[config.mk]
export PLATFORM = ihp-sg13g2
export DESIGN_NAME = coin_collector
export DESIGN_NICKNAME = d
export VERILOG_FILES = /design/src/rtl/coin_collector.sv
export SDC_FILE = /design/constraint.sdc
export NUM_CORES = 1
export LEC_CHECK = 0
export BUFFER_PORTS_ARGS = -buffer_cell sg13g2_buf_1
export CAP_MARGIN = 0
export CORE_UTILIZATION = 56
export DETAILED_ROUTE_END_ITERATION = 8
export GPL_TIMING_DRIVEN = 0
export PLACE_DENSITY = 0.83
export RECOVER_POWER = 25
export SETUP_SLACK_MARGIN = 0.4
export SYNTH_ARGS = -nofsm -noshare
export SYNTH_HDL_FRONTEND = slang
export SYNTH_SLANG_ARGS = --single-unit
[constraint.sdc]
create_clock -name clk -period 1.71 [get_ports clk]
set_clock_uncertainty 0.15 [all_clocks]
set_input_delay 0.4275 -clock clk [delete_from_list [all_inputs] [get_ports clk]]
set_output_delay 0.4275 -clock clk [all_outputs]
set_load 0.01 [all_outputs]
[src/rtl/coin_collector.sv]
// Coin acceptor front end for a vending transaction: gathers credit, launches a
// purchase, waits for the downstream result and issues a single refund pulse.
module coin_collector #(
    parameter int TIMEOUT_CYCLES = 200
) (
    input  logic       clk,
    input  logic       rst_n,
    input  logic       coin_valid,
    input  logic [1:0] coin_value,
    input  logic       select_valid,
    input  logic [3:0] select_qty,
    input  logic       cancel,
    input  logic       txn_done,
    input  logic [3:0] remaining_in,
    output logic [3:0] costumer_money,
    output logic [3:0] quantitiy,
    output logic       start,
    output logic       coin_reject,
    output logic       refund_valid,
    output logic [3:0] refund_amount,
    output logic       timeout,
    output logic       busy
);

    localparam int DATA_W  = 4;
    localparam int TIMER_W = $clog2(TIMEOUT_CYCLES + 1);
    localparam logic [TIMER_W-1:0] TIMER_LAST = TIMER_W'(TIMEOUT_CYCLES - 1);

    typedef enum logic [2:0] {
        IDLE,
        COLLECT,
        ISSUE,
        WAIT_RESULT,
        REFUND
    } state_t;

    state_t              state, state_nx;
    logic [DATA_W-1:0]   credit, credit_nx;
    logic [DATA_W-1:0]   qty, qty_nx;
    logic [DATA_W-1:0]   refund_amt, refund_amt_nx;
    logic [TIMER_W-1:0]  timer, timer_nx;
    logic                coin_reject_nx;
    logic                timeout_nx;
    logic                coin_ok;
    logic [DATA_W-1:0]   coin_amt;
    logic [DATA_W:0]     credit_sum;

    function automatic logic [DATA_W-1:0] coin_worth(input logic [1:0] code);
        case (code)
            2'b00:   return DATA_W'(1);
            2'b01:   return DATA_W'(2);
            2'b10:   return DATA_W'(5);
            default: return '0;
        endcase
    endfunction

    // Five-bit sum so an overflowing coin is detected instead of wrapping.
    function automatic logic [DATA_W:0] add_credit(input logic [DATA_W-1:0] a,
                                                   input logic [DATA_W-1:0] b);
        return {1'b0, a} + {1'b0, b};
    endfunction

    assign coin_ok    = coin_valid && (coin_value != 2'b11);
    assign coin_amt   = coin_worth(coin_value);
    assign credit_sum = add_credit(credit, coin_amt);

    always_comb begin
        state_nx       = state;
        credit_nx      = credit;
        qty_nx         = qty;
        refund_amt_nx  = refund_amt;
        timer_nx       = timer;
        timeout_nx     = 1'b0;
        coin_reject_nx = coin_valid && (coin_value == 2'b11);

        case (state)
            IDLE: begin
                if (coin_ok) begin
                    credit_nx = coin_amt;
                    timer_nx  = '0;
                    state_nx  = COLLECT;
                end
            end

            // A coin arriving in a cycle taken by a higher-priority event is returned.
            COLLECT: begin
                if (cancel) begin
                    refund_amt_nx  = credit;
                    state_nx       = REFUND;
                    coin_reject_nx = coin_valid;
                end else if (timer == TIMER_LAST) begin
                    timeout_nx     = 1'b1;
                    refund_amt_nx  = credit;
                    state_nx       = REFUND;
                    coin_reject_nx = coin_valid;
                end else if (select_valid && (select_qty != '0)) begin
                    qty_nx         = select_qty;
                    state_nx       = ISSUE;
                    coin_reject_nx = coin_valid;
                end else if (coin_ok && (credit_sum <= (DATA_W+1)'(15))) begin
                    credit_nx = credit_sum[DATA_W-1:0];
                    timer_nx  = '0;
                end else begin
                    coin_reject_nx = coin_valid;
                    timer_nx       = timer + TIMER_W'(1);
                end
            end

            ISSUE: begin
                coin_reject_nx = coin_valid;
                state_nx       = WAIT_RESULT;
            end

            WAIT_RESULT: begin
                coin_reject_nx = coin_valid;
                if (txn_done) begin
                    refund_amt_nx = remaining_in;
                    state_nx      = REFUND;
                end
            end

            REFUND: begin
                coin_reject_nx = coin_valid;
                credit_nx      = '0;
                qty_nx         = '0;
                refund_amt_nx  = '0;
                timer_nx       = '0;
                state_nx       = IDLE;
            end

            default: begin
                state_nx = IDLE;
            end
        endcase
    end

    always_ff @(posedge clk or negedge rst_n) begin
        if (!rst_n) begin
            state       <= IDLE;
            credit      <= '0;
            qty         <= '0;
            refund_amt  <= '0;
            timer       <= '0;
            coin_reject <= 1'b0;
            timeout     <= 1'b0;
        end else begin
            state       <= state_nx;
            credit      <= credit_nx;
            qty         <= qty_nx;
            refund_amt  <= refund_amt_nx;
            timer       <= timer_nx;
            coin_reject <= coin_reject_nx;
            timeout     <= timeout_nx;
        end
    end

    // Outputs decoded from registered state so reset clears them without a clock.
    assign costumer_money = credit;
    assign quantitiy      = qty;
    assign start          = (state == ISSUE);
    assign busy           = (state != IDLE);
    assign refund_valid   = (state == REFUND) && (refund_amt != '0);
    assign refund_amount  = refund_valid ? refund_amt : '0;

endmodule
Word-level counts from Yosys, hierarchy flattened
Index checks and enable logic that the tools add are counted.

Order comparisons: 1. Div/mod/pow operators: 0. Add/subtract/negate cells: 2. Equality and inequality tests: 18. Multiplexer cells: 36. Shifts and indexed selects: 0. Reductions and logical operators: 19. Multiply operators: 0. Bitwise logic cells: 0.

Operators by type and width (number): 4-bit 2-to-1 mux (12); 8-bit 2-to-1 mux (5); 4-bit case mux with 3 select lines (2); 8-bit case mux with 3 select lines (1); 2-bit inequality test (second input constant) (8); 3-bit 2-to-1 mux (5); 3-bit case mux with 4 select lines (1); 3-bit case mux with 3 select lines (1); 3-bit nonzero test (3); 8-bit by 1-bit adder with 8-bit output (second input constant) (1); 8-bit == test (second input constant) (1); 4-bit case mux with 2 select lines (1); 4-bit nonzero test (2); 1-bit 2-to-1 mux (7); 3-bit by 2-bit == test with 1-bit output (second input constant) (2); 3-bit AND reduction (2); 6-bit AND reduction (1); 4-bit by 4-bit adder with 5-bit output (1); 5-bit by 4-bit less-or-equal comparator with 1-bit output (second input constant) (1); 1-bit logical AND (5); 5-bit AND reduction (1); 2-bit == test (second input constant) (2); 4-bit inequality test (second input constant) (1); 4-bit AND reduction (1); 9 further kinds (9).

Memories kept: 0. Input bits: 16. Logic and storage cells: 83. Bits in writable memories: 0. Output and inout bits: 17. Memory bits (read-only): 0. Bits in registers: 25. Bits in latches: 0.

Depth between registers and ports, before layout
Gate-level depths: netlist of run 1.

Depth in word-level cells: 10. Gate-level depth with buffers: 8. Mapped depth without buffers: 6.

Worst setup path after synthesis of run 1
Ideal clock, no wire load.

Path type: input port to flip-flop. Start point: input coin_value[1]. End point: register timer[7]. Stages on the path: 7. Slack: 95 ps. Buffers on the path: 1. Arrival: 1348 ps. Library setup time: 117 ps. Data required time: 1443 ps. Cell sequence: buf_2 -> inv_1 -> nor4_1 -> nor3_2 -> nor2_1 -> a21o_1 -> a21o_1.

Word-level cells in the longest chain between the ends: 10. Elaborated cells between the ends (all ways): 16. Those cells by class: add/sub (1); order compare (1); eq/ne (4); mux (6); reduce/logical (4).

Ends and longest elaborated chain: start: declaration (line 9) `input logic [1:0] coin_value,`; 2-bit == test (tied with other cells) (line 49) `case (code)`; 3-bit case mux with 3 select lines (line 49); 4-bit by 4-bit adder with 5-bit output (line 60) `return {1'b0, a} + {1'b0, b};`; 5-bit by 4-bit less-or-equal comparator with 1-bit output (line 100) `end else if (coin_ok && (credit_sum <= (DATA_W+1)'(15))) begin`; 1-bit logical AND (line 100); 8-bit 2-to-1 mux (line 100); 8-bit 2-to-1 mux (line 96) `end else if (select_valid && (select_qty != '0)) begin`; 8-bit 2-to-1 mux (line 91) `end else if (timer == TIMER_LAST) begin`; 8-bit 2-to-1 mux (line 87) `if (cancel) begin`; 8-bit case mux with 3 select lines (line 76) `case (state)`; end signal: assignment (line 151) `timer <= timer_nx;`; end: declaration (line 41) `logic [TIMER_W-1:0] timer, timer_nx;`.

Several ways; a longest one is shown, not always the timed one. The select of a mux whose other input is x is not followed. A chain may end at the register's enable or synchronous reset.

Worst setup path in the final report of run 1
Start point: input select_qty[0]. End point: register state[0].

Word-level cells in the longest chain between the ends: 4.

Ends and longest elaborated chain: start: declaration (line 11) `input logic [3:0] select_qty,`; 4-bit nonzero test (line 96); 1-bit logical AND (line 96); 4-bit inequality test (no line); 3-bit AND reduction (no line); end signal: assignment (line 147) `state <= state_nx;`; end: declaration (line 37) `state_t state, state_nx;`.

No other way between the ends.

==> impl_metrics.py, run 1 <==
metrics = {
    "status": {
        "status": "finished clean",
    },
    "critical_path": {
        "cp_num_buf_inv": 6,
        "cp-start-kind": "input port",
        "path_class": "in -> reg",
        "worstPathRequired_ns": 1.63,
        "cp-startpoint": "select_qty[0]",
        "r2r_cells": 11,
        "regToRegSetupSlack_ns": 0.13,
        "crit_path_max_fanout": 5,
        "path_depth": 11,
        "endpoint": "state[0]",
        "slowest_delay_ns": 0.21,
        "slowest_stage": "nor4_2",
        "crit_top_cell": "buf_8",
        "crit_arrival_ns": 1.60,
        "regToRegEndpoint": "state[0]",
        "r2r_start": "state[2]",
        "cp_cell_sequence": "buf_16, nor4_2, nor2b_1, nor4_2, buf_4, buf_8, buf_8, buf_8, buf_1, nor2_1, nor2_1",
        "end_kind": "register",
        "path_delay_family": "simple AND/OR/NAND/NOR gates",
    },
    "die": {
        "die_y_um": 106,
        "core-area_um2": 4770,
        "fp.dieW_um": 106,
        "num_tap_cells": 0,
        "num_rows": 18,
        "initial_core_util_pct": 58.7,
        "num_io_pins": 33,
        "dieArea_um2": 11200,
    },
    "timing": {
        "slew_headroom_pct": 89.2,
        "fmax_mhz": 598,
        "worst_pin_slew_ns": 0.272,
        "setup-violations-final": 0,
        "hold_viol_final": 0,
        "drv_fanout": 0,
        "grt_setup_unrepaired": "yes",
        "post-route-min-period_ns": 1.67,
        "whs_ns": 0.155,
        "fin_ws_ns": 0.0375,
        "period_share_pct": 97.8,
        "drv_slew": 0,
    },
    "yosys": {
        "synth_seq_cells": 25,
        "synth_area_leaders": "dfrbpq_1 (44%), a21oi_1 (7.1%), mux2_1 (5.8%)",
        "syn_nets": 204,
        "yosys_warnings": 1,
        "ys_seq_area_share_pct": 43.7,
        "synth_cells": 188,
        "synth_cell_types": 29,
        "synth_area_um2": 2800,
        "syn_avg_cell_area_um2": 14.9,
        "synth_most_common_cell": "dfrbpq_1",
        "yosysTopAreaCellShare_pct": 43.7,
        "yosys-top-cells-count": "dfrbpq_1 (25), a21oi_1 (22), nor2_1 (20), o21ai_1 (16), nand2b_1 (14)",
        "synth_area_leader_cell": "dfrbpq_1",
        "synth_ff_type": "dfrbpq_1",
    },
    "detailed_routing": {
        "metal4_wirelength_um": 1800,
        "ant_nets": 0,
        "metal3_length_um": 3260,
        "viasPerCell": 7.04,
        "drtIter0Drc": 214,
        "wl_metal2_um": 4720,
        "wl_per_cell_um": 33.3,
        "vias": 2076,
        "remaining_drc_errors": 0,
        "routed_wirelength_um": 9820,
        "firstDrtPassIters": 4,
    },
    "placed_design": {
        "dp_hpwl_um": 4410,
        "pre_cts_slack_ns": -0.241,
        "port_buffers": 30,
        "routabilityCongestion": 0.451,
    },
    "clock_network": {
        "cts_buffers": 5,
        "clkTransAtPathRegs_ns": 0.05,
        "clkLatencyLatePin_ns": 0.20,
        "tritoncts": "done",
        "clockBufferDepth": 2,
        "cts_root_buf": "buf_4",
        "cts_sinks": 25,
        "cts_htree_levels": 2,
    },
    "power": {
        "p_sw_mw": 0.950,
        "ir_drop_uv": 8380,
        "swShare_pct": 34.6,
        "clkPwrFrac_pct": 9.4,
        "power_frac_comb_pct": 49.9,
        "pwr-share-seq_pct": 40.7,
        "power_density_nw_per_um2": 663,
        "p_leak_nw": 84.2,
        "intPower_mw": 1.80,
    },
    "worst_hold_path": {
        "worstHoldPathType": "reg -> reg",
    },
    "grt": {
        "grt_max_degree": 9,
        "grt_pass1_vias": 1735,
        "grt_pass1_wl_um": 12300,
        "antenna_found_initial": 0,
        "track_usage_pct": 10.1,
        "gr-total-overflow": 0,
    },
    "finish": {
        "syn_to_final_growth_pct": 47.9,
        "drive_above_1_share_pct": 26.1,
        "fillerInstances": 132,
        "num-nets-final": 310,
        "diodes": 0,
        "seq_area_um2": 1240,
        "multiInputGateArea_um2": 1620,
    },
    "flow_run": {
        "drv_cap": 0,
    },
}
routing by layer:
metal | global-route usage (%) | part of all wire (%)
Metal2 | 30.1 | 48
Metal3 | 12.0 | 33
Metal4 | 1.01 | 18
Metal5 | 0 | 0.41
stage by stage:
stage	setup TNS (ns)	power (mW)	cell area, um2	std cells	utilization (%)
floorplan	0	1.68	2880	188	-
global placement	-0.572	1.86	3100	218	65.0
detailed placement	-1.84	1.92	3180	229	66.6
CTS	0	2.44	3850	276	80.8
global route	0	2.85	4140	295	86.8
finish	0	2.75	4140	295	86.8
worst min-delay path by stage:
stage / to / slack [ns] / cells past startpoint / startpoint
6_report: timer[5] / 0.15 / 2 / timer[5]
5_1_grt: timer[5] / 0.17 / 2 / timer[5]
4_1_cts: timer[4] / 0.15 / 2 / timer[4]
3_5_place_dp: timer[4] / 0.15 / 2 / timer[4]
3_3_place_gp: timer[4] / 0.14 / 2 / timer[4]
2_1_floorplan: timer[4] / 0.13 / 2 / timer[4]
logic make-up (layout without fill, tap and decap cells):
family,count (synthesis),after routing,share of synthesized area (%)
and+or+nand+nor,97,97,31.4
AOI/OAI and AO/OA,43,43,14.5
DFF,25,25,43.7
buffers and inverters,13,120,4.02
muxes,9,9,5.83
xor gates and xnor gates,1,1,0.518
cells in the final DEF (no fill, tap or decap), types with 6 or more instances in the layout:
master	netlist	routed
buf_8	1	10
and2_1	12	12
dfrbpq_1	25	17
nor4_2	1	6
o21ai_1	16	16
nor3_1	12	9
nor2_1	20	16
buf_4	1	6
buf_1	2	72
buf_2	3	18
inv_1	6	9
a21oi_1	22	15
nand2b_1	14	12
a21oi_2	0	7
nand2_1	10	9
nor2b_1	11	8
dfrbpq_2	0	8
mux2_1	9	9
area by class of cell:
type                    count  area share, %
repair buffers             99           25.0
flip-flops and latches     25           29.9
clock buffers               5           1.75
multi-input cells         150           39.0
clock inverters             3          0.394
inverters                   6          0.789
plain buffers               7           3.07
registers in the layout (all words and copies together) (netlist names):
signal,cells
timeout,1
refund_amt,4
coin_reject,1
quantitiy,4
costumer_money,4
timer,8
state,3
worst min-delay path, cell delays in order (launching register included):
cell      delay, ns
dfrbpq_2       0.21
a21oi_2        0.05
a21oi_2        0.03
repair_timing:
| action | in CTS | in global routing |
|---|---|---|
| hold buffers | 0 | 0 |
| setup buffers | 39 | 19 |
| resized for setup | 53 | 18 |
| hold endpoints to repair | 0 | 0 |
| setup endpoints to repair | 28 | 29 |
| pin swaps | 21 | 12 |
power groups by stage:
stage          combinational, mW  sequential [mW]  clock [mW]
2_1_floorplan              0.570             1.11           0
3_3_place_gp               0.756             1.11           0
3_5_place_dp               0.807             1.12           0
4_1_cts                     1.09             1.10       0.247
5_1_grt                     1.44             1.13       0.281
6_report                    1.37             1.12       0.257
(Power assumes the default switching activity.)
==> run 2: changes to the inputs <==
- ABC_AREA: not set -> 1
- CORE_UTILIZATION: 56 -> 55
- PLACE_DENSITY: 0.83 -> 0.93
- TNS_END_PERCENT: not set -> 10
==> run 2 against run 1 <==
  * First-iteration DRC count shrank 58%
  * Sequential power about the same
  * Sequential share of layout area up 5.8 points
  * Largest cell class unchanged
  * Highest routed layer is now Metal4
==> impl_metrics.py, run 2 <==
metrics = {
    "yosys": {
        "synth_cells": 199,
        "synth_seq_cells": 25,
        "syn_avg_cell_area_um2": 13.6,
        "syn_nets": 215,
        "ys_seq_area_share_pct": 45.1,
        "yosys_warnings": 1,
        "synth_area_leader_cell": "dfrbpq_1",
        "synth_ff_type": "dfrbpq_1",
        "yosysTopAreaCellShare_pct": 45.1,
        "synth_cell_types": 24,
        "synth_area_leaders": "dfrbpq_1 (45%), nand2_1 (12%), nor2_1 (5.6%)",
        "synth_area_um2": 2710,
        "yosys-top-cells-count": "nand2_1 (45), dfrbpq_1 (25), inv_1 (21), nor2_1 (21)",
        "synth_most_common_cell": "nand2_1",
    },
    "clock_network": {
        "cts_root_buf": "buf_4",
        "hold_buffers": 0,
        "cts_htree_levels": 2,
        "cts_buffers": 5,
        "tritoncts": "done",
        "clkTransAtPathRegs_ns": 0.05,
        "clockBufferDepth": 2,
        "cts_sinks": 25,
        "clkLatencyLatePin_ns": 0.20,
    },
    "timing": {
        "grt_setup_unrepaired": "yes",
        "tns_ns": 0,
        "drv_fanout": 0,
        "hold_viol_final": 0,
        "fin_ws_ns": 0.185,
        "setup-violations-final": 0,
        "post-route-min-period_ns": 1.52,
        "fmax_mhz": 656,
        "drv_slew": 0,
        "period_share_pct": 89.2,
        "worst_pin_slew_ns": 0.249,
        "slew_headroom_pct": 90.1,
    },
    "die": {
        "num_rows": 18,
        "fp.dieW_um": 105,
        "initial_core_util_pct": 57.3,
        "core-area_um2": 4740,
        "dieArea_um2": 11100,
        "num_tap_cells": 0,
        "num_io_pins": 33,
        "die_y_um": 105,
    },
    "detailed_routing": {
        "routed_wirelength_um": 5860,
        "wl_metal2_um": 3030,
        "ant_nets": 0,
        "wl_per_cell_um": 21.0,
        "remaining_drc_errors": 0,
        "drtIter0Drc": 90,
        "metal4_wirelength_um": 478,
        "viasPerCell": 5.54,
        "vias": 1545,
        "metal3_length_um": 2350,
        "firstDrtPassIters": 4,
    },
    "worst_hold_path": {
        "worstHoldPathType": "reg -> reg",
    },
    "status": {
        "status": "finished clean",
    },
    "finish": {
        "num-nets-final": 294,
        "fillerInstances": 229,
        "seq_area_um2": 1230,
        "multiInputGateArea_um2": 1350,
        "largest_reg_flops": 8,
        "regMostFlops": "timer",
        "fin_area_um2": 3450,
        "syn_to_final_growth_pct": 26.9,
        "diodes": 0,
        "drive_above_1_share_pct": 18.6,
        "final_cell_mix": "buf_1 (63), nand2_1 (43), dfrbpq_1 (22)",
        "final_common_cell": "buf_1",
    },
    "power": {
        "p_leak_nw": 99.7,
        "power_density_nw_per_um2": 704,
        "ir_drop_uv": 4470,
    },
    "critical_path": {
        "slowest_stage": "dfrbpq_2",
        "worstPathRequired_ns": 1.13,
        "cp-start-kind": "register",
        "regToRegSetupSlack_ns": 0.21,
        "path_class": "reg -> out",
        "crit_path_max_fanout": 6,
        "slowest_delay_ns": 0.21,
        "path_delay_family": "buffers and inverters",
        "cp_cell_sequence": "inv_4, nand2_2, nor2_2, inv_2, buf_1, buf_8, nor2b_1, buf_2",
        "crit_arrival_ns": 0.95,
        "end_kind": "primary output",
        "cp_num_buf_inv": 5,
    },
    "grt": {
        "grt_pass1_vias": 1497,
        "antenna_found_initial": 0,
        "grt_max_degree": 9,
        "gr-total-overflow": 0,
        "grt_pass1_wl_um": 9020,
        "track_usage_pct": 7.62,
    },
    "placed_design": {
        "dp_hpwl_um": 4050,
        "port_buffers": 32,
        "pre_cts_slack_ns": -0.0511,
        "routabilityCongestion": 0.462,
        "dpl_cell_area_um2": 3020,
    },
    "flow_run": {
        "drv_cap": 0,
    },
}
## run 2: logic make-up (layout without fill, tap and decap cells)
group,Yosys count,in the layout,synth area share [%]
xor+xnor,7,7,3.74
flops,25,25,45.1
simple gates,113,113,35.1
compound gates,27,27,9.55
buf+inv,27,107,6.48
## run 2: tightest hold or removal path, delay by kind of cell, from the launching register on
family,cells,cell delay (ns)
AND/OR/NAND/NOR,1,0.04
flip-flops,1,0.18
AO/OA/AOI/OAI,1,0.04
## run 2: path summary, 6_finish.rpt
| kind | endpoint | cells after the start | from |
|---|---|---|---|
| min reg2reg | refund_amt[0] | 2 | refund_amt[0] |
| min | refund_amt[0] | 2 | refund_amt[0] |
| min in group asynchronous | state[2] | 2 | rst_n |
| max | refund_amount[1] | 8 | state[0] |
| max in group asynchronous | refund_amt[1] | 3 | rst_n |
| max reg2reg | quantitiy[0] | 17 | state[0] |
## run 2: report_power, final
part | switching [mW] | total (mW) | internal (mW)
clock network | 0.132 | 0.245 | 0.113
registers | 0.0945 | 1.15 | 1.05
logic | 0.605 | 1.03 | 0.427
total | 0.831 | 2.43 | 1.59
## run 2: through the flow
step                hold slack [ns]  power [mW]  instances  util, %
floorplan                     0.118        1.72        199        -
global placement              0.129        1.92        231     62.6
detailed placement            0.138        1.97        238     63.7
CTS                           0.152        2.31        269     70.1
global route                  0.173        2.57        279     72.8
finish                        0.148        2.43        279     72.8
## run 2: final cells by class
type,instances,area share (%)
buffer,3,1.16
clock buffer,5,2.11
clock inverter,3,0.474
inverter,24,4.37
multi-input combinational,147,39.2
sequential,25,35.7
timing repair buffer,72,17.0
## run 2: timing repair
item,in CTS,in global routing
setup buffers,23,10
endpoints found under the setup margin,23,30
gates cloned,0,0
pin swaps,3,5
resized for setup,13,13
## run 2: metal layers
layer,part of all wire [%],track usage (%)
Metal2,52,20.4
Metal3,40,10.9
Metal4,8.2,0.444
Metal5,0,0
